This design was run with a modified .lib file in place of the original IHP SG13G2 PDK's. Gate delays, capacitances and power were changed (see the excerpt below), so these are not the results of the original IHP SG13G2. The PDK's .lef, .gds and wire RC files are unchanged.

`config.mk`:
```
export PLATFORM = ihp-sg13g2
export DESIGN_NAME = cs_resolve_89
export DESIGN_NICKNAME = d
export VERILOG_FILES = /design/src/rtl/cs_resolve_89.sv
export SDC_FILE = /design/constraint.sdc
export NUM_CORES = 1
export LEC_CHECK = 0
export ABC_AREA = 0
export BUFFER_PORTS_ARGS = -buffer_cell sg13g2_buf_4
export CAP_MARGIN = 10
export CORE_ASPECT_RATIO = 1.1
export CORE_MARGIN = 20
export CORE_UTILIZATION = 60
export CTS_CLUSTER_SIZE = 6
export DETAILED_ROUTE_END_ITERATION = 10
export LIB_FILES = /design/modified/sg13g2_stdcell_typ_1p20V_25C.lib
export PLACE_DENSITY_LB_ADDON = 0.1
export RECOVER_POWER = 100
export SYNTH_ARGS = -nofsm -noshare
export SYNTH_HDL_FRONTEND = slang
export SYNTH_SLANG_ARGS = --single-unit
```
`constraint.sdc`:
```
create_clock -name clk -period 2.63 [get_ports clk]
set_input_delay 0.789 -clock clk [delete_from_list [all_inputs] [get_ports clk]]
set_output_delay 0.789 -clock clk [all_outputs]
set_load 0.01 [all_outputs]
```
`src/rtl/cs_resolve_89.sv`:
```
// Carry-save to canonical residue resolver: a chunk-serial carry-propagate add,
// then a chunk-serial trial subtraction of P and 2P, then pick the smallest non-negative result.
module cs_resolve_89 #(
  parameter logic [88:0] P     = 89'h19f393cffffffffffffffff,
  parameter int          CHUNK = 30
) (
  input  logic        clk,
  input  logic        rst_n,
  input  logic        in_valid,
  output logic        in_ready,
  input  logic [88:0] c_i,
  input  logic [88:0] s_i,
  output logic        out_valid,
  input  logic        out_ready,
  output logic [88:0] out_data,
  output logic [1:0]  out_nsub
);
  localparam int W   = 90;
  localparam int NCH = W / CHUNK;
  localparam int KW  = (NCH > 1) ? $clog2(NCH) : 1;
  localparam logic [W-1:0] P1 = {1'b0, P};
  localparam logic [W-1:0] P2 = {P, 1'b0};

  typedef enum logic [1:0] {IDLE, ADD, SUB, DONE} state_t;

  state_t           state_q, state_d;
  logic [KW-1:0]    k_q, k_d;
  logic [W-1:0]     c_q, c_d, s_q, s_d, sum_q, sum_d;
  logic             cy_q, cy_d, b1_q, b1_d, b2_q, b2_d;
  logic             out_valid_q, out_valid_d;
  logic [88:0]      out_data_q, out_data_d;
  logic [1:0]       out_nsub_q, out_nsub_d;
  logic [CHUNK-1:0] add_r, sub1_r, sub2_r;
  logic             add_co, sub1_bo, sub2_bo, last;

  assign last = (k_q == KW'(NCH - 1));

  // c/s registers are reused: in ADD they shift the operands out, in SUB they
  // shift P/2P out at the bottom while d1/d2 chunks shift in at the top.
  assign {add_co, add_r}   = {1'b0, c_q[CHUNK-1:0]} + {1'b0, s_q[CHUNK-1:0]} + {{CHUNK{1'b0}}, cy_q};
  assign {sub1_bo, sub1_r} = {1'b0, sum_q[CHUNK-1:0]} - {1'b0, c_q[CHUNK-1:0]} - {{CHUNK{1'b0}}, b1_q};
  assign {sub2_bo, sub2_r} = {1'b0, sum_q[CHUNK-1:0]} - {1'b0, s_q[CHUNK-1:0]} - {{CHUNK{1'b0}}, b2_q};

  always_comb begin
    state_d     = state_q;
    k_d         = k_q;
    c_d         = c_q;
    s_d         = s_q;
    sum_d       = sum_q;
    cy_d        = cy_q;
    b1_d        = b1_q;
    b2_d        = b2_q;
    out_valid_d = out_valid_q;
    out_data_d  = out_data_q;
    out_nsub_d  = out_nsub_q;
    case (state_q)
      IDLE: begin
        if (in_valid) begin
          c_d     = {1'b0, c_i};
          s_d     = {1'b0, s_i};
          cy_d    = 1'b0;
          k_d     = '0;
          state_d = ADD;
        end
      end
      ADD: begin
        sum_d = (sum_q >> CHUNK) | (W'(add_r) << (W - CHUNK));
        c_d   = c_q >> CHUNK;
        s_d   = s_q >> CHUNK;
        cy_d  = add_co;
        k_d   = k_q + KW'(1);
        if (last) begin
          c_d     = P1;
          s_d     = P2;
          b1_d    = 1'b0;
          b2_d    = 1'b0;
          k_d     = '0;
          state_d = SUB;
        end
      end
      SUB: begin
        // sum rotates so it is back in place after the last chunk
        sum_d = (sum_q >> CHUNK) | (sum_q << (W - CHUNK));
        c_d   = (c_q >> CHUNK) | (W'(sub1_r) << (W - CHUNK));
        s_d   = (s_q >> CHUNK) | (W'(sub2_r) << (W - CHUNK));
        b1_d  = sub1_bo;
        b2_d  = sub2_bo;
        k_d   = k_q + KW'(1);
        if (last) begin
          k_d         = '0;
          state_d     = DONE;
          out_valid_d = 1'b1;
          if (!sub2_bo) begin
            out_data_d = s_d[88:0];
            out_nsub_d = 2'd2;
          end else if (!sub1_bo) begin
            out_data_d = c_d[88:0];
            out_nsub_d = 2'd1;
          end else begin
            out_data_d = sum_d[88:0];
            out_nsub_d = 2'd0;
          end
        end
      end
      DONE: begin
        if (out_ready) begin
          out_valid_d = 1'b0;
          state_d     = IDLE;
        end
      end
      default: state_d = IDLE;
    endcase
  end

  always_ff @(posedge clk or negedge rst_n) begin
    if (!rst_n) begin
      state_q     <= IDLE;
      k_q         <= '0;
      c_q         <= '0;
      s_q         <= '0;
      sum_q       <= '0;
      cy_q        <= 1'b0;
      b1_q        <= 1'b0;
      b2_q        <= 1'b0;
      out_valid_q <= 1'b0;
      out_data_q  <= '0;
      out_nsub_q  <= '0;
    end else begin
      state_q     <= state_d;
      k_q         <= k_d;
      c_q         <= c_d;
      s_q         <= s_d;
      sum_q       <= sum_d;
      cy_q        <= cy_d;
      b1_q        <= b1_d;
      b2_q        <= b2_d;
      out_valid_q <= out_valid_d;
      out_data_q  <= out_data_d;
      out_nsub_q  <= out_nsub_d;
    end
  end

  assign in_ready  = (state_q == IDLE);
  assign out_valid = out_valid_q;
  assign out_data  = out_data_q;
  assign out_nsub  = out_nsub_q;
endmodule

```
`ihp-sg13g2_excerpts/config.mk`:
```
# Excerpt of ihp-sg13g2/config.mk
# A value set with ?= is a default, which the design's own settings replace.
export DONT_USE_CELLS += \
sg13g2_lgcp_1 \
sg13g2_sighold \
sg13g2_slgcp_1 \
sg13g2_dfrbp_2
export MIN_ROUTING_LAYER    ?= Metal2
export MAX_ROUTING_LAYER    ?= Metal5
```
`ihp-sg13g2_excerpts/tech.lef`:
```
# Excerpt of ihp-sg13g2/lef/sg13g2_tech.lef
LAYER Metal1
  TYPE ROUTING ;
  DIRECTION HORIZONTAL ;
  PITCH 0.42 ;
  WIDTH 0.16 ;
END Metal1
LAYER Metal2
  TYPE ROUTING ;
  DIRECTION VERTICAL ;
  PITCH 0.48 ;
  WIDTH 0.20 ;
END Metal2
LAYER Metal3
  TYPE ROUTING ;
  DIRECTION HORIZONTAL ;
  PITCH 0.42 ;
  WIDTH 0.20 ;
END Metal3
LAYER Metal4
  TYPE ROUTING ;
  DIRECTION VERTICAL ;
  PITCH 0.48 ;
  WIDTH 0.20 ;
END Metal4
LAYER Metal5
  TYPE ROUTING ;
  DIRECTION HORIZONTAL ;
  PITCH 0.42 ;
  WIDTH 0.20 ;
END Metal5
# Excerpt of ihp-sg13g2/lef/sg13g2_stdcell.lef
SITE CoreSite
  CLASS CORE ;
  SIZE 0.48 BY 3.78 ;
END CoreSite
```
`ihp-sg13g2_excerpts/setRC.tcl`:
```
# Excerpt of ihp-sg13g2/setRC.tcl
# Resistance in kohm and capacitance in pF, per um of wire. Final timing uses extracted values instead.
set_layer_rc -layer Metal2 -resistance 2.53519E-03 -capacitance 1.69121E-04
set_layer_rc -layer Metal3 -resistance 1.54329E-03 -capacitance 1.82832E-04
set_layer_rc -layer Metal4 -resistance 6.31424E-04 -capacitance 1.66454E-04
set_layer_rc -layer Metal5 -resistance 6.84051E-04 -capacitance 8.57431E-05
set_wire_rc -signal -resistance 2.07259E-03 -capacitance 1.73072E-04
set_wire_rc -clock -resistance 2.48603E-03 -capacitance 1.44812E-04
```
`ihp-sg13g2_excerpts/modified/cells.lib`:
```
/* modified .lib (not the original values) */
/* An excerpt, not the whole library; the values are the modified ones that the flow read. Cells:
   for some kinds of gate, the type with the most total area after synthesis (run 1). It also covers
   part of the worst setup path after layout (run 1). Delay tables are given for some arcs of that
   path, cut to the rows and columns near its slews and loads. Further tables are examples, with
   their first few index points only. Everything else is left out. */
/* /design/modified/sg13g2_stdcell_typ_1p20V_25C.lib (modified) */
library (sg13g2_stdcell_typ_1p20V_25C) {
  delay_model : table_lookup;
  capacitive_load_unit (1,pf);
  leakage_power_unit : "1pW";
  time_unit : "1ns";
  voltage_unit : "1V";
  nom_voltage : 1.2;
  power_lut_template (POWER_7x7ds1) {
    variable_1 : input_transition_time;
    variable_2 : total_output_net_capacitance;
  }
  lu_table_template (TIMING_DELAY_7x7ds1) {
    variable_1 : input_net_transition;
    variable_2 : total_output_net_capacitance;
  }
  power_lut_template (passive_POWER_7x1ds1) {
    variable_1 : input_transition_time;
  }
  cell (sg13g2_a21oi_1) {
    area : 9.072;
    cell_leakage_power : 106.464;
    pin (Y) {
      direction : "output";
      function : "!((A1*A2)+B1)";
      max_capacitance : 0.3;
      timing () {
        related_pin : "A2";
        timing_sense : negative_unate;
        timing_type : combinational;
        cell_fall (TIMING_DELAY_7x7ds1) {
          index_1 ("0.0186, 0.0966");
          index_2 ("0.001, 0.0234");
          values ( \
            "0.0358556, 0.113359", \
            "0.0594707, 0.143978" \
          );
        }
      }
    }
    pin (A1) {
      direction : "input";
      capacitance : 0.00337559;
    }
    pin (A2) {
      direction : "input";
      capacitance : 0.00341543;
    }
    pin (B1) {
      direction : "input";
      capacitance : 0.00322368;
    }
  }
  cell (sg13g2_and2_1) {
    area : 9.072;
    cell_leakage_power : 222.928;
    pin (X) {
      direction : "output";
      function : "(A*B)";
      max_capacitance : 0.3;
      timing () {
        related_pin : "A";
        timing_sense : positive_unate;
        timing_type : combinational;
        cell_rise (TIMING_DELAY_7x7ds1) {
          index_1 ("0.0186, 0.0966, 0.174");
          index_2 ("0.001, 0.0234, 0.039");
          values ( \
            "0.0338117, 0.0688918, 0.0911804", \
            "0.0502285, 0.085805, 0.108055", \
            "0.0610016, 0.0969995, 0.119364" \
          );
        }
      }
    }
    pin (A) {
      direction : "input";
      capacitance : 0.00355958;
    }
    pin (B) {
      direction : "input";
      capacitance : 0.00355057;
    }
  }
  cell (sg13g2_buf_1) {
    area : 7.2576;
    cell_leakage_power : 122.452;
    pin (X) {
      direction : "output";
      function : "A";
      max_capacitance : 0.3;
    }
    pin (A) {
      direction : "input";
      capacitance : 0.00298767;
    }
  }
  cell (sg13g2_buf_8) {
    area : 23.5872;
    pin (X) {
      direction : "output";
      function : "A";
      max_capacitance : 2.4;
      timing () {
        related_pin : "A";
        timing_sense : positive_unate;
        timing_type : combinational;
        cell_rise (TIMING_DELAY_7x7ds1) {
          index_1 ("0.0966, 0.174");
          index_2 ("0.001, 0.1872");
          values ( \
            "0.0683853, 0.122417", \
            "0.0863415, 0.141807" \
          );
        }
      }
    }
    pin (A) {
      direction : "input";
      capacitance : 0.0113068;
    }
  }
  cell (sg13g2_dfrbpq_1) {
    area : 48.9888;
    cell_leakage_power : 597.304;
    pin (Q) {
      direction : "output";
      function : "IQ";
      max_capacitance : 0.3;
      timing () {
        related_pin : "CLK";
        timing_sense : non_unate;
        timing_type : rising_edge;
        cell_rise (TIMING_DELAY_7x7ds1) {
          index_1 ("0.0186, 0.0966, 0.174");
          index_2 ("0.039, 0.0648");
          values ( \
            "0.241034, 0.306435", \
            "0.275852, 0.340928", \
            "0.299091, 0.364157" \
          );
        }
      }
    }
    pin (CLK) {
      direction : "input";
      capacitance : 0.00396064;
      internal_power () {
        rise_power (passive_POWER_7x1ds1) {
          index_1 ("0.0186, 0.0966");
          values ( \
            "0.0113782, 0.0109803" \
          );
        }
      }
    }
    pin (D) {
      direction : "input";
      capacitance : 0.00203006;
    }
    pin (RESET_B) {
      direction : "input";
      capacitance : 0.00727392;
    }
    ff (IQ,IQN) {
      clear : "RESET_B'";
      clocked_on : "CLK";
      next_state : "D";
    }
  }
  cell (sg13g2_inv_1) {
    area : 5.4432;
    cell_leakage_power : 111.516;
    pin (Y) {
      direction : "output";
      function : "!(A)";
      max_capacitance : 0.3;
      timing () {
        related_pin : "A";
        timing_sense : negative_unate;
        timing_type : combinational;
        cell_rise (TIMING_DELAY_7x7ds1) {
          index_1 ("0.0186, 0.0966");
          index_2 ("0.001, 0.0234");
          values ( \
            "0.0148066, 0.0611258", \
            "0.02868, 0.0917129" \
          );
        }
      }
    }
    pin (A) {
      direction : "input";
      capacitance : 0.00295347;
    }
  }
  cell (sg13g2_mux2_1) {
    area : 18.144;
    cell_leakage_power : 357.192;
    pin (X) {
      direction : "output";
      function : "(!S*A0)+(S*A1)";
      max_capacitance : 0.3;
      timing () {
        related_pin : "A0";
        timing_sense : positive_unate;
        timing_type : combinational;
        cell_rise (TIMING_DELAY_7x7ds1) {
          index_1 ("0.0186, 0.0966, 0.174");
          index_2 ("0.001, 0.0234");
          values ( \
            "0.0637652, 0.120764", \
            "0.0924288, 0.149696", \
            "0.111934, 0.169922" \
          );
        }
      }
      internal_power () {
        related_pin : "S";
        rise_power (POWER_7x7ds1) {
          index_1 ("0.0186, 0.0966");
          index_2 ("0.001, 0.0234, 0.039");
          values ( \
            "0.00599067, 0.00624186, 0.00626001", \
            "0.00593038, 0.00616884, 0.00620739" \
          );
        }
      }
    }
    pin (A0) {
      direction : "input";
      capacitance : 0.00383716;
    }
    pin (A1) {
      direction : "input";
      capacitance : 0.00398076;
    }
    pin (S) {
      direction : "input";
      capacitance : 0.00696943;
    }
  }
  cell (sg13g2_nand2_1) {
    area : 7.2576;
    cell_leakage_power : 131.618;
    pin (Y) {
      direction : "output";
      function : "!(A*B)";
      max_capacitance : 0.3;
    }
    pin (A) {
      direction : "input";
      capacitance : 0.00375171;
    }
    pin (B) {
      direction : "input";
      capacitance : 0.00387156;
    }
  }
  cell (sg13g2_nand2b_1) {
    area : 9.072;
    pin (Y) {
      direction : "output";
      function : "!(!A_N*B)";
      max_capacitance : 0.3;
      timing () {
        related_pin : "A_N";
        timing_sense : positive_unate;
        timing_type : combinational;
        cell_rise (TIMING_DELAY_7x7ds1) {
          index_1 ("0.0966, 0.174");
          index_2 ("0.001, 0.0234, 0.039");
          values ( \
            "0.0700617, 0.124218, 0.160058", \
            "0.0873095, 0.141961, 0.177745" \
          );
        }
      }
    }
    pin (A_N) {
      direction : "input";
      capacitance : 0.00291483;
    }
    pin (B) {
      direction : "input";
      capacitance : 0.00393298;
    }
  }
  cell (sg13g2_nor2_1) {
    area : 7.2576;
    cell_leakage_power : 118.581;
    pin (Y) {
      direction : "output";
      function : "!(A+B)";
      max_capacitance : 0.3;
    }
    pin (A) {
      direction : "input";
      capacitance : 0.00443939;
    }
    pin (B) {
      direction : "input";
      capacitance : 0.00426183;
    }
  }
  cell (sg13g2_nor4_1) {
    area : 10.8864;
    pin (Y) {
      direction : "output";
      function : "!(A+B+C+D)";
      max_capacitance : 0.3;
      timing () {
        related_pin : "A";
        timing_sense : negative_unate;
        timing_type : combinational;
        cell_rise (TIMING_DELAY_7x7ds1) {
          index_1 ("0.0186, 0.0966");
          index_2 ("0.001, 0.0234");
          values ( \
            "0.0614111, 0.202779", \
            "0.0748153, 0.216597" \
          );
        }
      }
    }
    pin (A) {
      direction : "input";
      capacitance : 0.00436065;
    }
    pin (B) {
      direction : "input";
      capacitance : 0.00438438;
    }
    pin (C) {
      direction : "input";
      capacitance : 0.0043396;
    }
    pin (D) {
      direction : "input";
      capacitance : 0.00413558;
    }
  }
  cell (sg13g2_o21ai_1) {
    area : 9.072;
    cell_leakage_power : 234.284;
    pin (Y) {
      direction : "output";
      function : "!((A1+A2)*B1)";
      max_capacitance : 0.3;
      timing () {
        related_pin : "A2";
        timing_sense : negative_unate;
        timing_type : combinational;
        cell_rise (TIMING_DELAY_7x7ds1) {
          index_1 ("0.0186, 0.0966");
          index_2 ("0.001, 0.0234");
          values ( \
            "0.0520506, 0.192564", \
            "0.0782287, 0.224273" \
          );
        }
      }
      internal_power () {
        related_pin : "B1";
        rise_power (POWER_7x7ds1) {
          index_1 ("0.0186, 0.0966, 0.174");
          index_2 ("0.001, 0.0234, 0.039");
          values ( \
            "0.00176066, 0.00229458, 0.00228666", \
            "0.00160122, 0.0020492, 0.00208971", \
            "0.00175537, 0.00189881, 0.00204057" \
          );
        }
      }
    }
    pin (A1) {
      direction : "input";
      capacitance : 0.00377614;
    }
    pin (A2) {
      direction : "input";
      capacitance : 0.00374147;
    }
    pin (B1) {
      direction : "input";
      capacitance : 0.00359479;
    }
  }
  cell (sg13g2_or2_1) {
    area : 9.072;
    cell_leakage_power : 158.555;
    pin (X) {
      direction : "output";
      function : "(A+B)";
      max_capacitance : 0.3;
      timing () {
        related_pin : "A";
        timing_sense : positive_unate;
        timing_type : combinational;
        cell_rise (TIMING_DELAY_7x7ds1) {
          index_1 ("0.0186, 0.0966");
          index_2 ("0.001, 0.0234, 0.039");
          values ( \
            "0.0332564, 0.0721812, 0.0978067", \
            "0.0551829, 0.0944165, 0.120073" \
          );
        }
      }
    }
    pin (A) {
      direction : "input";
      capacitance : 0.00283906;
    }
    pin (B) {
      direction : "input";
      capacitance : 0.00264169;
    }
  }
  cell (sg13g2_xnor2_1) {
    area : 14.5152;
    cell_leakage_power : 247.354;
    pin (Y) {
      direction : "output";
      function : "!(A^B)";
      max_capacitance : 0.3;
      timing () {
        related_pin : "A";
        timing_sense : non_unate;
        timing_type : combinational;
        cell_rise (TIMING_DELAY_7x7ds1) {
          index_1 ("0.0186, 0.0966");
          index_2 ("0.001, 0.0234, 0.039");
          values ( \
            "0.0386212, 0.132355, 0.196206", \
            "0.0581758, 0.155194, 0.219304" \
          );
        }
      }
    }
    pin (A) {
      direction : "input";
      capacitance : 0.00584666;
    }
    pin (B) {
      direction : "input";
      capacitance : 0.00529184;
    }
  }
}
```
Results with the modified .lib:
After elaboration in Yosys (flattened, before gate mapping)
Index checks and enable logic that the tools add are counted.
{"block": "word_totals", "ff_bits": 369, "in_bits": 182, "out_inout_bits": 93, "elab_cells": 71}
{"block": "classes", "addsub": 7, "n_eq_ne": 8, "muxes": 27, "bitwise_logic": 4, "reduce_logical": 14}
{"cell": "$pmux W90 S3", "count": 2}
{"cell": "$or A60 B90 Y90", "count": 4}
{"cell": "$mux W90", "count": 3}
{"cell": "$mux W89", "count": 3}
{"cell": "$pmux W90 S2", "count": 1}
{"cell": "$sub A30 B30 Y31", "count": 2}
{"cell": "$sub A31 B1 Y31", "count": 2}
{"cell": "$add A30 B30 Y31", "count": 1}
{"cell": "$add A31 B1 Y31", "count": 1}
{"cell": "$mux W2", "count": 7}
{"cell": "$reduce_and A2 Y1", "count": 5}
{"cell": "$ne A2 B2 Y1 const B", "count": 4}
{"cell": "$pmux W1 S2", "count": 4}
{"cell": "$pmux W2 S4", "count": 1}
{"cell": "$reduce_bool A2 Y1", "count": 4}
{"cell": "$eq A2 B2 Y1 const B", "count": 3}
{"cell": "$mux W1", "count": 5}
{"cell": "$pmux W2 S2", "count": 1}
{"cell": "$reduce_and A4 Y1", "count": 1}
{"cell": "$reduce_and A3 Y1", "count": 1}
{"cell": "$reduce_bool A3 Y1", "count": 1}
{"cell": "$add A2 B1 Y2 const B", "count": 1}
{"cell": "$eq A2 B1 Y1 const B", "count": 1}
{"cell": "$logic_not A2 Y1", "count": 1}
{"cell": "$reduce_or A2 Y1", "count": 1}

Logic depth before layout (Yosys ltp)
Gate-level depths: netlist (run 1).
{"block": "depth", "ltp_word": 5, "depth_mapped": 20, "mapped_depth_nobuf": 15}

Worst setup path after synthesis (run 1)
OpenSTA, ideal clock, no wires.
{"block": "synth_timing", "kind": "reg2reg", "startpoint": "reg sum_q[6]", "endpoint": "reg c_q[89]", "t_arrival_ns": 1.643, "t_required_ns": 2.518, "slack_ns": 0.875, "path_stages_with_launch": 18, "path_buffers": 3, "synth_period_minus_slack_ns": 1.755, "cell_sequence": "dfrbpq_1 buf_16 nand2b_1 buf_4 nand4_1 and3_1 a221oi_1 o21ai_1 nand4_1 nand3_1 a221oi_1 o21ai_1 buf_4 o21ai_1 a21oi_2 o21ai_1 xnor2_1 o21ai_1"}
{"block": "synth_between", "elab_chain_cells": 4}
{"element": "from (decl)", "line_no": "28", "source": "logic [W-1:0] c_q, c_d, s_q, s_d, sum_q, sum_d;"}
{"element": "from (signal assigned)", "line_no": "133", "source": "sum_q <= sum_d;"}
{"element": "$sub A30 B30 Y31", "line_no": "41", "source": "assign {sub1_bo, sub1_r} = {1'b0, sum_q[CHUNK-1:0]} - {1'b0, c_q[CHUNK-1:0]} - {{CHUNK{1'b0}}, b1_q};"}
{"element": "$sub A31 B1 Y31", "line_no": "41"}
{"element": "$or A60 B90 Y90", "line_no": "84", "source": "c_d = (c_q >> CHUNK) | (W'(sub1_r) << (W - CHUNK));"}
{"element": "$pmux W90 S3", "line_no": "56", "source": "case (state_q)"}
{"element": "to (signal assigned)", "line_no": "119", "source": "c_q <= '0;"}
{"element": "to (signal assigned)", "line_no": "131", "source": "c_q <= c_d;"}
{"element": "to (decl)", "line_no": "28"}
No other way between the ends.
A chain may end at the register's enable or synchronous reset.

Final worst setup path (run 1)
{"block": "layout_timing", "startpoint": "reg sum_q[15]", "endpoint": "reg out_data_q[82], in the netlist out_data[82]"}
{"block": "layout_between", "elab_chain_cells": 5}
{"element": "$sub A30 B30 Y31", "line_no": "41"}
{"element": "$sub A31 B1 Y31", "line_no": "41"}
{"element": "$or A60 B90 Y90", "line_no": "84"}
{"element": "$mux W89", "line_no": "96", "source": "end else if (!sub1_bo) begin"}
{"element": "$mux W89 (*)", "line_no": "93", "source": "if (!sub2_bo) begin"}
{"element": "to (signal assigned)", "line_no": "138", "source": "out_data_q <= out_data_d;"}
{"element": "to (decl)", "line_no": "31", "source": "logic [88:0] out_data_q, out_data_d;"}
Every way passes the cells marked *; elsewhere a longest branch is shown, timed or not.

Cells and area after synthesis (run 1), for the excerpt's cell types
{"cell_type": "dfrbpq_1", "count": 369, "total_area_um2": 18076.9}
{"cell_type": "o21ai_1", "count": 506, "total_area_um2": 4590.4}
{"cell_type": "mux2_1", "count": 158, "total_area_um2": 2866.8}
{"cell_type": "nand2_1", "count": 383, "total_area_um2": 2779.7}
{"cell_type": "a21oi_1", "count": 281, "total_area_um2": 2549.2}
{"cell_type": "xnor2_1", "count": 151, "total_area_um2": 2191.8}
{"cell_type": "nor2_1", "count": 181, "total_area_um2": 1313.6}
{"cell_type": "nand2b_1", "count": 143, "total_area_um2": 1297.3}
{"cell_type": "buf_1", "count": 177, "total_area_um2": 1284.6}
{"cell_type": "buf_8", "count": 37, "total_area_um2": 872.7}
{"cell_type": "inv_1", "count": 118, "total_area_um2": 642.3}
{"cell_type": "and2_1", "count": 44, "total_area_um2": 399.2}
{"cell_type": "nor4_1", "count": 14, "total_area_um2": 152.4}
{"cell_type": "or2_1", "count": 13, "total_area_um2": 117.9}
{"cell_type": "other types (26)", "count": 631, "total_area_um2": 7599.2}
{"cell_type": "total", "count": 3206, "total_area_um2": 46734.0}

Worst setup path after layout (run 1), arc by arc
With extracted wires. A load is pins plus wire; the timer also models wire resistance, so a delay can differ from the table's value at that load.
{"block": "layout_path_start", "kind": "reg2reg", "launch_clk_at_ns": 0.2475}
{"cell_type": "dfrbpq_1", "pins": "CLK->Q", "edge_in_out": "rise->rise", "input_wire_delay_ns": 0.0000, "in_slew_ns": 0.0178, "fanout": 8, "output_load_pF": 0.0456, "cell_delay_ns": 0.2568}
{"cell_type": "buf_1", "pins": "A->X", "edge_in_out": "rise->rise", "input_wire_delay_ns": 0.0008, "in_slew_ns": 0.1723, "fanout": 6, "output_load_pF": 0.0422, "cell_delay_ns": 0.1622}
{"cell_type": "nand2b_1", "pins": "A_N->Y", "edge_in_out": "rise->rise", "input_wire_delay_ns": 0.0005, "in_slew_ns": 0.1294, "fanout": 5, "output_load_pF": 0.0297, "cell_delay_ns": 0.1460}
{"cell_type": "nand4_1", "pins": "A->Y", "edge_in_out": "rise->fall", "input_wire_delay_ns": 0.0003, "in_slew_ns": 0.1139, "fanout": 1, "output_load_pF": 0.0045, "cell_delay_ns": 0.0958}
{"cell_type": "o21ai_1", "pins": "B1->Y", "edge_in_out": "fall->rise", "input_wire_delay_ns": 0.0000, "in_slew_ns": 0.0800, "fanout": 1, "output_load_pF": 0.0057, "cell_delay_ns": 0.0572}
{"cell_type": "buf_2", "pins": "A->X", "edge_in_out": "rise->rise", "input_wire_delay_ns": 0.0001, "in_slew_ns": 0.0954, "fanout": 3, "output_load_pF": 0.0179, "cell_delay_ns": 0.0868}
{"cell_type": "nand2b_1", "pins": "B->Y", "edge_in_out": "rise->fall", "input_wire_delay_ns": 0.0004, "in_slew_ns": 0.0355, "fanout": 1, "output_load_pF": 0.0047, "cell_delay_ns": 0.0484}
{"cell_type": "nor4_1", "pins": "A->Y", "edge_in_out": "fall->rise", "input_wire_delay_ns": 0.0000, "in_slew_ns": 0.0347, "fanout": 1, "output_load_pF": 0.0078, "cell_delay_ns": 0.1073}
{"cell_type": "o21ai_1", "pins": "B1->Y", "edge_in_out": "rise->fall", "input_wire_delay_ns": 0.0001, "in_slew_ns": 0.1007, "fanout": 1, "output_load_pF": 0.0115, "cell_delay_ns": 0.0939}
{"cell_type": "nand4_1", "pins": "A->Y", "edge_in_out": "fall->rise", "input_wire_delay_ns": 0.0002, "in_slew_ns": 0.0819, "fanout": 3, "output_load_pF": 0.0219, "cell_delay_ns": 0.0985}
{"cell_type": "nand3_1", "pins": "C->Y", "edge_in_out": "rise->fall", "input_wire_delay_ns": 0.0004, "in_slew_ns": 0.0919, "fanout": 2, "output_load_pF": 0.0132, "cell_delay_ns": 0.1292}
{"cell_type": "a21oi_2", "pins": "A1->Y", "edge_in_out": "fall->rise", "input_wire_delay_ns": 0.0002, "in_slew_ns": 0.1115, "fanout": 5, "output_load_pF": 0.0291, "cell_delay_ns": 0.1306}
{"cell_type": "a21o_2", "pins": "A1->X", "edge_in_out": "rise->rise", "input_wire_delay_ns": 0.0004, "in_slew_ns": 0.1196, "fanout": 6, "output_load_pF": 0.0674, "cell_delay_ns": 0.1956}
{"cell_type": "buf_8", "pins": "A->X", "edge_in_out": "rise->rise", "input_wire_delay_ns": 0.0006, "in_slew_ns": 0.1204, "fanout": 3, "output_load_pF": 0.0493, "cell_delay_ns": 0.0873}
{"cell_type": "buf_1", "pins": "A->X", "edge_in_out": "rise->rise", "input_wire_delay_ns": 0.0007, "in_slew_ns": 0.0295, "fanout": 8, "output_load_pF": 0.0797, "cell_delay_ns": 0.2004}
{"cell_type": "buf_1", "pins": "A->X", "edge_in_out": "rise->rise", "input_wire_delay_ns": 0.0004, "in_slew_ns": 0.2391, "fanout": 5, "output_load_pF": 0.0252, "cell_delay_ns": 0.1381}
{"cell_type": "a21oi_1", "pins": "A2->Y", "edge_in_out": "rise->fall", "input_wire_delay_ns": 0.0001, "in_slew_ns": 0.0804, "fanout": 1, "output_load_pF": 0.0063, "cell_delay_ns": 0.0740}
{"cell_type": "o21ai_1", "pins": "A2->Y", "edge_in_out": "fall->rise", "input_wire_delay_ns": 0.0001, "in_slew_ns": 0.0597, "fanout": 1, "output_load_pF": 0.0138, "cell_delay_ns": 0.1480}
{"cell_type": "o21ai_1", "pins": "B1->Y", "edge_in_out": "rise->fall", "input_wire_delay_ns": 0.0003, "in_slew_ns": 0.1499, "fanout": 1, "output_load_pF": 0.0054, "cell_delay_ns": 0.0751}
{"block": "layout_capture", "t_arrival_ns": 2.5844, "t_required_ns": 2.7559, "slack_ns": 0.1716}

Results with the modified .lib:
==> out/metrics.yaml, run 1 <==
worst-r2r-cell-count: 18
worstHoldStart: "out_data[42]$_DFFE_PN0P_"
crit_path_frequent_cell: "o21ai_1"
syn-num-nets: 3388
cp-start-kind: "flop"
holdPathEnd: "out_data[42]$_DFFE_PN0P_"
dpl-instance-area_sq_mm: 0.05048
syn_area_sq_mm: 0.04674
synth.most_common_cell: "o21ai_1"
synth_cell_types: 40
cts_root_buf: "buf_16"
violations: "fanout limit"
r2r_setup_slack_ns: 0.17
tightest_slew_ns: 0.7002
synth_seq_area_share: 0.3868
synth_top_area_share: 0.3868
core-area_sq_mm: 0.07639
end_kind: "flop"
grt_pass1_wl_um: 178300
synthTopCellsByCount: "o21ai_1, nand2_1, dfrbpq_1, a21oi_1, nor2_1"
r2r_end: "out_data[82]$_DFFE_PN0P_"
hp-class: "flop to flop"
wire_per_inst_um: 32.62
status: "finished with violations"
cts_tree: "done"
crit_buf_inv: 5
design_area_sq_mm: 0.05391
via_count: 25049
tns_ns: 0
max_stage_delay_ns: 0.26
critPathSlowestCell: "dfrbpq_1"
io_buffers: 274
cts_buffers: 79
cp_max_fo: 8
antenna_found_initial: 0
drc: 0
cap_violations: 0
first_global_vias: 24515
track_usage: 0.1495
setup-violations-final: 0
clock-sinks: 369
path_delay_family: "compound AO/OA/AOI/OAI gates"
clk_latency_ns: 0.25
io_pins: 275
cts_max_level: 4
tapCellCount: 0
drtPass1Iterations: 5
drt_iter0_drc: 1609
fin_crit_sh: 0.9348
fin_crit_ns: 2.458
drv_slew: 0
synthToLayoutAreaGrowth_pct: 15.35
grt_max_degree: 17
min_path_cells: 2
crit_arrival_ns: 2.58
max_freq_mhz: 406.8
antenna_cells: 0
yosys.area.top_type: "dfrbpq_1"
max_slew_margin: 0.7208
globalRoute.totalOverflow: 0
synth_seq_cells: 369
cts_buffer_depth: 3
clkTransAtPathRegs_ns: 0.02
dieArea_sq_mm: 0.1018
num_rows: 76
critical_path_class: "flop to flop"
rsz0062_at_grt: "false"
critPathRequiredTime_ns: 2.76
synth_area_per_cell_sq_um: 14.58
fin_util: 0.7057
dpl.hpwl_um: 95520
fin_nets: 3842
synth-main-ff-cell: "dfrbpq_1"
postRouteAntennaNets: 0
syn-instance-count: 3206
final_layout_size_suffix_gt1_frac: 0.08276
die_w_um: 306.1
routed_via_density: 6.842
start_util: 0.6118
wl_um: 119400
r2r-start: "sum_q[15]$_DFFE_PN0P_"
crit_chain: "buf_1, nand2b_1, nand4_1, o21ai_1, buf_2, nand2b_1, nor4_1, o21ai_1, nand4_1, nand3_1, a21oi_2, a21o_2, buf_8, buf_1, buf_1, a21oi_1, o21ai_1, o21ai_1"
drv_fanout: 1
die_h_um: 332.7
ctsHoldBuffers: 0
yosys_warnings: 1
synthTopCellsByArea: "dfrbpq_1, o21ai_1, mux2_1"
fin_skew_ns: 0.01378
hold_violations: 0
place_congestion: 0.5635
-- flip-flops by register name, summed over array words and instances (netlist names) --
name,cells
sum_q,90
state_q,2
out_valid,1
b1_q,1
cy_q,1
k_q,2
out_nsub,2
c_q,90
out_data,89
b2_q,1
s_q,90
-- what timing repair did --
action | 4_1_cts | 5_1_grt
endpoints found under the setup margin | 0 | 9
resized for setup | 0 | 1
setup buffers | 0 | 5
-- layout by cell type (no fill, tap or decap), types with 5 or more instances in the layout --
cell type,instances
or3_1,5
buf_4,182
a21o_1,69
and2_1,44
nor2_1,181
a21oi_2,5
nand4_1,15
a21oi_1,283
buf_8,6
buf_16,81
o21ai_1,506
buf_1,414
dfrbpq_1,369
nor2b_2,7
xor2_1,73
nor2b_1,139
or2_1,13
buf_2,6
a22oi_1,34
inv_1,118
xnor2_1,151
mux4_1,6
nand2_1,383
nand3_1,39
a221oi_1,71
nor3_1,37
nand2b_1,143
and3_1,9
nor4_1,14
mux2_1,158
dlygate4sd2_1,66
nand3b_1,15
-- kinds of logic after synthesis --
family,Yosys count,share of synthesized area
buffers and inverters,423,0.08510
XOR/XNOR,224,0.06957
AO/OA/AOI/OAI,969,0.2039
AND/OR/NAND/NOR,1057,0.1884
flip-flops,369,0.3868
multiplexers,164,0.06623
-- per-stage QoR --
stage | instances | setup WS, ns | hold slack [ns]
after floorplan | 3206 | 0.8753 | 0.2444
after global placement | 3573 | 0.3473 | 0.2531
after detailed placement | 3574 | 0.09285 | 0.2541
after CTS | 3656 | 0.08395 | 0.2586
after global routing | 3661 | 0.01732 | 0.2657
final | 3661 | 0.1716 | 0.2514
-- per-layer routing --
layer | GRT usage | wire [um] | part of all wire
Metal2 | 0.3602 | 57190 | 0.48
Metal5 | 0 | 53 | 0.00044
Metal3 | 0.2413 | 54360 | 0.46
Metal4 | 0.008988 | 7832 | 0.066
-- worst min-delay path, delay by kind of cell, from the launching register on --
family | cells | cell delay, ns
AOI/OAI and AO/OA | 1 | 0.03
DFF | 1 | 0.16
and+or+nand+nor | 1 | 0.03
-- layout make-up --
| type | instances | area, sq um |
|---|---|---|
| multi-input combinational | 2414 | 24670 |
| fill | 3597 | 22480 |
| sequential | 369 | 18080 |
| timing repair buffer | 674 | 6800 |
| clock buffer | 81 | 3674 |
| inverter | 122 | 675.0 |
| clock inverter | 1 | 10.89 |
-- how the worst max path moves through the flow --
stage                                from                       end  slack (ns)  cells after the start
global route        sum_q[15]$_DFFE_PN0P_  out_data[82]$_DFFE_PN0P_        0.02                     18
global placement     sum_q[0]$_DFFE_PN0P_  out_data[44]$_DFFE_PN0P_        0.35                     18
floorplan            sum_q[6]$_DFFE_PN0P_       c_q[89]$_DFFE_PN0P_        0.88                     17
CTS                  sum_q[6]$_DFFE_PN0P_  out_data[77]$_DFFE_PN0P_        0.08                     16
detailed placement  sum_q[17]$_DFFE_PN0P_  out_data[77]$_DFFE_PN0P_        0.09                     15
finish              sum_q[15]$_DFFE_PN0P_  out_data[82]$_DFFE_PN0P_        0.17                     18
Power of run 1 is not shown: default switching activity piles up to over one toggle a cycle in this logic, so the estimate is an artifact.
==> run 2: changes to the inputs <==
Settings changed: REMOVE_ABC_BUFFERS from default to 1.
Results with the modified .lib:
==> run 2 against run 1 <==
The run still ends with fanout limit unresolved. First-iteration DRC count up 5.5%. Cell count about the same. Clock skew is 0.0033 ns lower. Highest routed layer unchanged. Non-clock buffer count is 2 higher. Wire length is 2.5% lower. Count of clock-buffer cells in the layout unchanged.
==> out/metrics.yaml, run 2 (synthesis gave the netlist of run 1 again) <==
layout_commonest_cell: "o21ai_1"
drtPass1Iterations: 5
fin_skew_ns: 0.01043
die_w_um: 306.1
dieArea_sq_mm: 0.1018
cts_root_buf: "buf_16"
reg_top3: "c_q: 90 flops, s_q: 90 flops, sum_q: 90 flops"
metal3_length_um: 50990
num_rows: 76
crit_path_frequent_cell: "o21ai_1"
track_usage: 0.1453
first_global_vias: 23994
max_slew_margin: 0.7489
place_congestion: 0.5412
cts_tree: "done"
fin_crit_ns: 2.483
drv_slew: 0
die_h_um: 332.7
clkTransAtPathRegs_ns: 0.02
drv_fanout: 1
max_freq_mhz: 402.7
hp-class: "flop to flop"
cp_max_fo: 8
tns_ns: 0
cts_max_level: 4
critPathSlowestCell: "dfrbpq_1"
cap_violations: 0
core-area_sq_mm: 0.07639
start_util: 0.6118
clock-sinks: 369
antenna_cells: 0
via_count: 24943
postRouteAntennaNets: 0
gr-usage-metal4: 0.004494
grt_pass1_wl_um: 175100
drc: 0
cts_buffers: 79
most-common-layout-cells: "o21ai_1, buf_1, nand2_1, dfrbpq_1, a21oi_1"
final_layout_size_suffix_gt1_frac: 0.08354
cts_buffer_depth: 3
antenna_found_initial: 2
crit_buf_inv: 5
io_buffers: 274
drt_iter0_drc: 1698
crit_chain: "buf_1, nor2b_1, xor2_1, a21oi_1, o21ai_1, nand3b_1, a21oi_1, nor2_1, nor3_1, o21ai_1, o21ai_1, a21o_1, buf_8, buf_8, buf_1, buf_1, a21oi_1, o21ai_1"
violations: "fanout limit"
grt_use_metal2: 0.3653
fin_nets: 3844
globalRoute.totalOverflow: 0
wire_per_inst_um: 31.81
ctsHoldBuffers: 0
use_metal3: 0.2256
rsz0062_at_grt: "false"
status: "finished with violations"
hold_violations: 0
dpl.hpwl_um: 92180
cp-start-kind: "flop"
tapCellCount: 0
grt-busiest-layer: "Metal2"
routed_via_density: 6.809
clk_latency_ns: 0.25
final_cells: 3663
route.metal4.wl_um: 6777
n_fill_cell: 3652
wl_um: 116500
critical_path_class: "flop to flop"
dp.cells: 3579
tightest_slew_ns: 0.6297
grt_max_degree: 17
synthToLayoutAreaGrowth_pct: 15.61
max_stage_delay_ns: 0.23
crit_arrival_ns: 2.61
end_kind: "flop"
metal2_length_um: 58660
path_delay_family: "compound AO/OA/AOI/OAI gates"
setup-violations-final: 0
critPathRequiredTime_ns: 2.76
io_pins: 275
fin_crit_sh: 0.9443
-- run 2: cell types whose count changed in the layout (fill, tap and decap cells not counted), sizes merged --
cell	previous run	this run
buf	689	677
dlygate4sd2	66	80
-- run 2: repair_timing --
item / 4_1_cts / 5_1_grt
resized for setup: 0 / 0
setup buffers: 0 / 2
hold endpoints to repair: 0 / 0
setup endpoints to repair: 0 / 1
-- run 2: final cells by class --
type / count / area, sq um / share of cell area
clock buffer: 81 / 3674 / 0.06800
sequential: 369 / 18080 / 0.3346
timing repair buffer: 676 / 6929 / 0.1282
inverter: 122 / 675.0 / 0.01249
clock inverter: 1 / 10.89 / 0.0002015
multi-input combinational: 2414 / 24670 / 0.4565
-- run 2: through the flow --
stage               cell area, sq um  hold WS (ns)  utilization  setup WS, ns
global placement               50550        0.2526       0.6618        0.3054
global route                   54030        0.2657       0.7073      0.003673
floorplan                      43430        0.2447            -        -7.549
detailed placement             50550        0.2569       0.6618        0.2013
finish                         54030        0.2528       0.7073        0.1465
CTS                            54240        0.2617       0.7100        0.1912
-- run 2: final timing paths --
check                                         start                       end  slack [ns]  depth (start not counted)
max in group asynchronous                     rst_n       c_q[58]$_DFFE_PN0P_        0.78                          5
min reg2reg                out_data[62]$_DFFE_PN0P_  out_data[62]$_DFFE_PN0P_        0.25                          2
max                           sum_q[15]$_DFFE_PN0P_  out_data[35]$_DFFE_PN0P_        0.15                         18
max reg2reg                   sum_q[15]$_DFFE_PN0P_  out_data[35]$_DFFE_PN0P_        0.15                         18
min                        out_data[62]$_DFFE_PN0P_  out_data[62]$_DFFE_PN0P_        0.25                          2
min in group asynchronous                     rst_n       c_q[36]$_DFFE_PN0P_        1.10                          2
-- run 2: worst min-delay path, delay by kind of cell (launching register included) --
kind	cells	cell delay, ns
flip-flops	1	0.16
AND/OR/NAND/NOR	1	0.03
AO/OA/AOI/OAI	1	0.03
-- run 2: routing by layer --
layer	vias to the layer above	part of all wire
Metal5	-	0.00065
Metal4	12	0.058
Metal3	1059	0.44
Metal2	11773	0.50
Metal1	12099	-
Power of run 2 is left out for the same reason.
==> run 3: changes to the inputs <==
Settings changed: ABC_AREA 0 to 1.
Results with the modified .lib:
==> run 3 against run 2 <==
The run still ends with fanout limit unresolved. Hold slack got worse by 0.0068 ns. Sequential cell count unchanged. Synthesized cell count is 9.4% higher. Cell count up 9.5%. Utilization about the same. Global-route usage fell by 0.55 points. Final area shrank 3.3%. Maximum frequency increased by 5.7%. Critical path type unchanged.
==> out/metrics.yaml, run 3 <==
drv_fanout: 1
die_h_um: 326.9
worst-r2r-cell-count: 38
critical_path_class: "flop to flop"
wire_per_inst_um: 26.59
cp-start-kind: "flop"
holdPathEnd: "sum_q[3]$_DFFE_PN0P_"
syn-instance-count: 3506
cts_tree: "done"
fin_crit_sh: 0.8934
ctsHoldBuffers: 0
max_stage_delay_ns: 0.22
layout_commonest_cell: "nor2_1"
cap_violations: 0
final_layout_size_suffix_gt1_frac: 0.09125
fin_util: 0.7071
r2r_end: "out_data[83]$_DFFE_PN0P_"
cts_root_buf: "buf_16"
via_count: 24464
postRouteAntennaNets: 0
drt_iter0_drc: 1639
syn_area_sq_mm: 0.04490
design_area_sq_mm: 0.05225
clkTransAtPathRegs_ns: 0.02
synthTopCellsByCount: "nor2_1, inv_1, dfrbpq_1, a21oi_1, nor2b_1"
clock-sinks: 369
setup-violations-final: 0
wl_um: 106600
synth-main-ff-cell: "dfrbpq_1"
drv_slew: 0
crit_arrival_ns: 2.49
cts_buffers: 79
route.metal4.wl_um: 6333
fin_nets: 4192
track_usage: 0.1397
violations: "fanout limit"
cts_resized: 0
synth_seq_area_share: 0.4026
cts_setup_buffers: 0
first_global_vias: 24157
n_fill_cell: 3719
globalRoute.totalOverflow: 0
place_congestion: 0.5184
min_path_cells: 2
antenna_found_initial: 0
synth_area_per_cell_sq_um: 12.81
metal2_length_um: 54580
rsz0062_at_grt: "false"
critPathSlowestCell: "dfrbpq_1"
dieArea_sq_mm: 0.09834
synthTopCellsByArea: "dfrbpq_1, nor2_1, inv_1"
tightest_slew_ns: 0.3009
critPathRequiredTime_ns: 2.77
clk_latency_ns: 0.25
grt_max_degree: 17
end_kind: "flop"
dpl.hpwl_um: 85060
synth.most_common_cell: "nor2_1"
r2r-start: "s_q[0]$_DFFE_PN0P_"
tapCellCount: 0
dpl-instance-area_sq_mm: 0.04894
worstHoldStart: "sum_q[33]$_DFFE_PN0P_"
cts_max_level: 4
hold_ws_ns: 0.2459
fin_skew_ns: 0.01190
die_w_um: 300.8
max_slew_margin: 0.8800
io_buffers: 274
cp_max_fo: 7
drtPass1Iterations: 5
grt_pass1_wl_um: 164900
synth_top_area_share: 0.4026
reg_top3: "c_q: 90 flops, s_q: 90 flops, sum_q: 90 flops"
synth_cell_types: 34
synthToLayoutAreaGrowth_pct: 16.37
num_rows: 75
synth_seq_cells: 369
io_pins: 275
hold_violations: 0
yosys_warnings: 1
antenna_cells: 0
fin_crit_ns: 2.350
routed_via_density: 6.099
hp-class: "flop to flop"
r2r_setup_slack_ns: 0.28
core-area_sq_mm: 0.07389
most-common-layout-cells: "nor2_1, inv_1, dfrbpq_1, buf_1, a21oi_1"
cts_buffer_depth: 3
metal3_length_um: 45540
max_freq_mhz: 425.6
drc: 0
crit_path_frequent_cell: "nor2b_2"
status: "finished with violations"
yosys.area.top_type: "dfrbpq_1"
start_util: 0.6076
==> run 3: cell types whose count changed in the layout (fill, tap and decap cells not counted), moves of 60 or more <==
cell	before	now
nand2b_1	143	27
o21ai_1	506	10
nand2_1	383	71
nor4_1	14	89
nor2_1	181	959
mux2_1	158	0
nor2b_1	139	259
a21o_1	70	1
xnor2_1	151	54
a221oi_1	71	131
inv_1	118	686
==> run 3: worst max-delay path by stage <==
stage,from,depth (start not counted),slack [ns],end
finish,s_q[0]$_DFFE_PN0P_,38,0.28,out_data[83]$_DFFE_PN0P_
global route,c_q[0]$_DFFE_PN0P_,39,0.12,out_data[37]$_DFFE_PN0P_
CTS,c_q[0]$_DFFE_PN0P_,39,0.45,out_data[37]$_DFFE_PN0P_
detailed placement,c_q[0]$_DFFE_PN0P_,39,0.44,out_data[36]$_DFFE_PN0P_
global placement,c_q[0]$_DFFE_PN0P_,39,0.51,out_data[67]$_DFFE_PN0P_
floorplan,state_q[1]$_DFFE_PN0P_,6,-4.05,s_q[0]$_DFFE_PN0P_
==> run 3: through the flow <==
stage | worst slack (ns) | TNS (ns) | instances
finish | 0.2804 | 0 | 4011
global route | 0.1157 | 0 | 4011
CTS | 0.4452 | 0 | 4011
detailed placement | 0.4382 | 0 | 3929
global placement | 0.5102 | 0 | 3929
floorplan | -4.049 | -1017.16 | 3325
==> run 3: cell type report <==
cell class	count	area (sq um)	area share
flip-flops and latches	369	18080	0.3460
multi-input cells	2240	20280	0.3881
inverters	716	3955	0.07570
clock inverters	1	10.89	0.0002083
repair buffers	604	6256	0.1197
clock buffers	81	3674	0.07032
==> run 3: worst max-delay path: cells and delay by family, from the launching register on <==
kind	cells	cell delay [ns]
buf+inv	4	0.44
flops	1	0.22
simple gates	34	1.56
==> run 3: logic make-up (layout without fill, tap and decap cells) <==
kind of cell	count (synthesis)	after routing	share of synthesized area
buffers and inverters	897	1402	0.1422
flip-flops	369	369	0.4026
AO/OA/AOI/OAI	530	530	0.1251
AND/OR/NAND/NOR	1594	1594	0.2926
XOR/XNOR	116	116	0.03750
==> run 3: metal layers <==
layer / GRT usage / part of all wire
Metal5: 0 / 0.0018
Metal4: 0.005909 / 0.059
Metal3: 0.2142 / 0.43
Metal2: 0.3526 / 0.51
Power of run 3 is left out for the same reason.
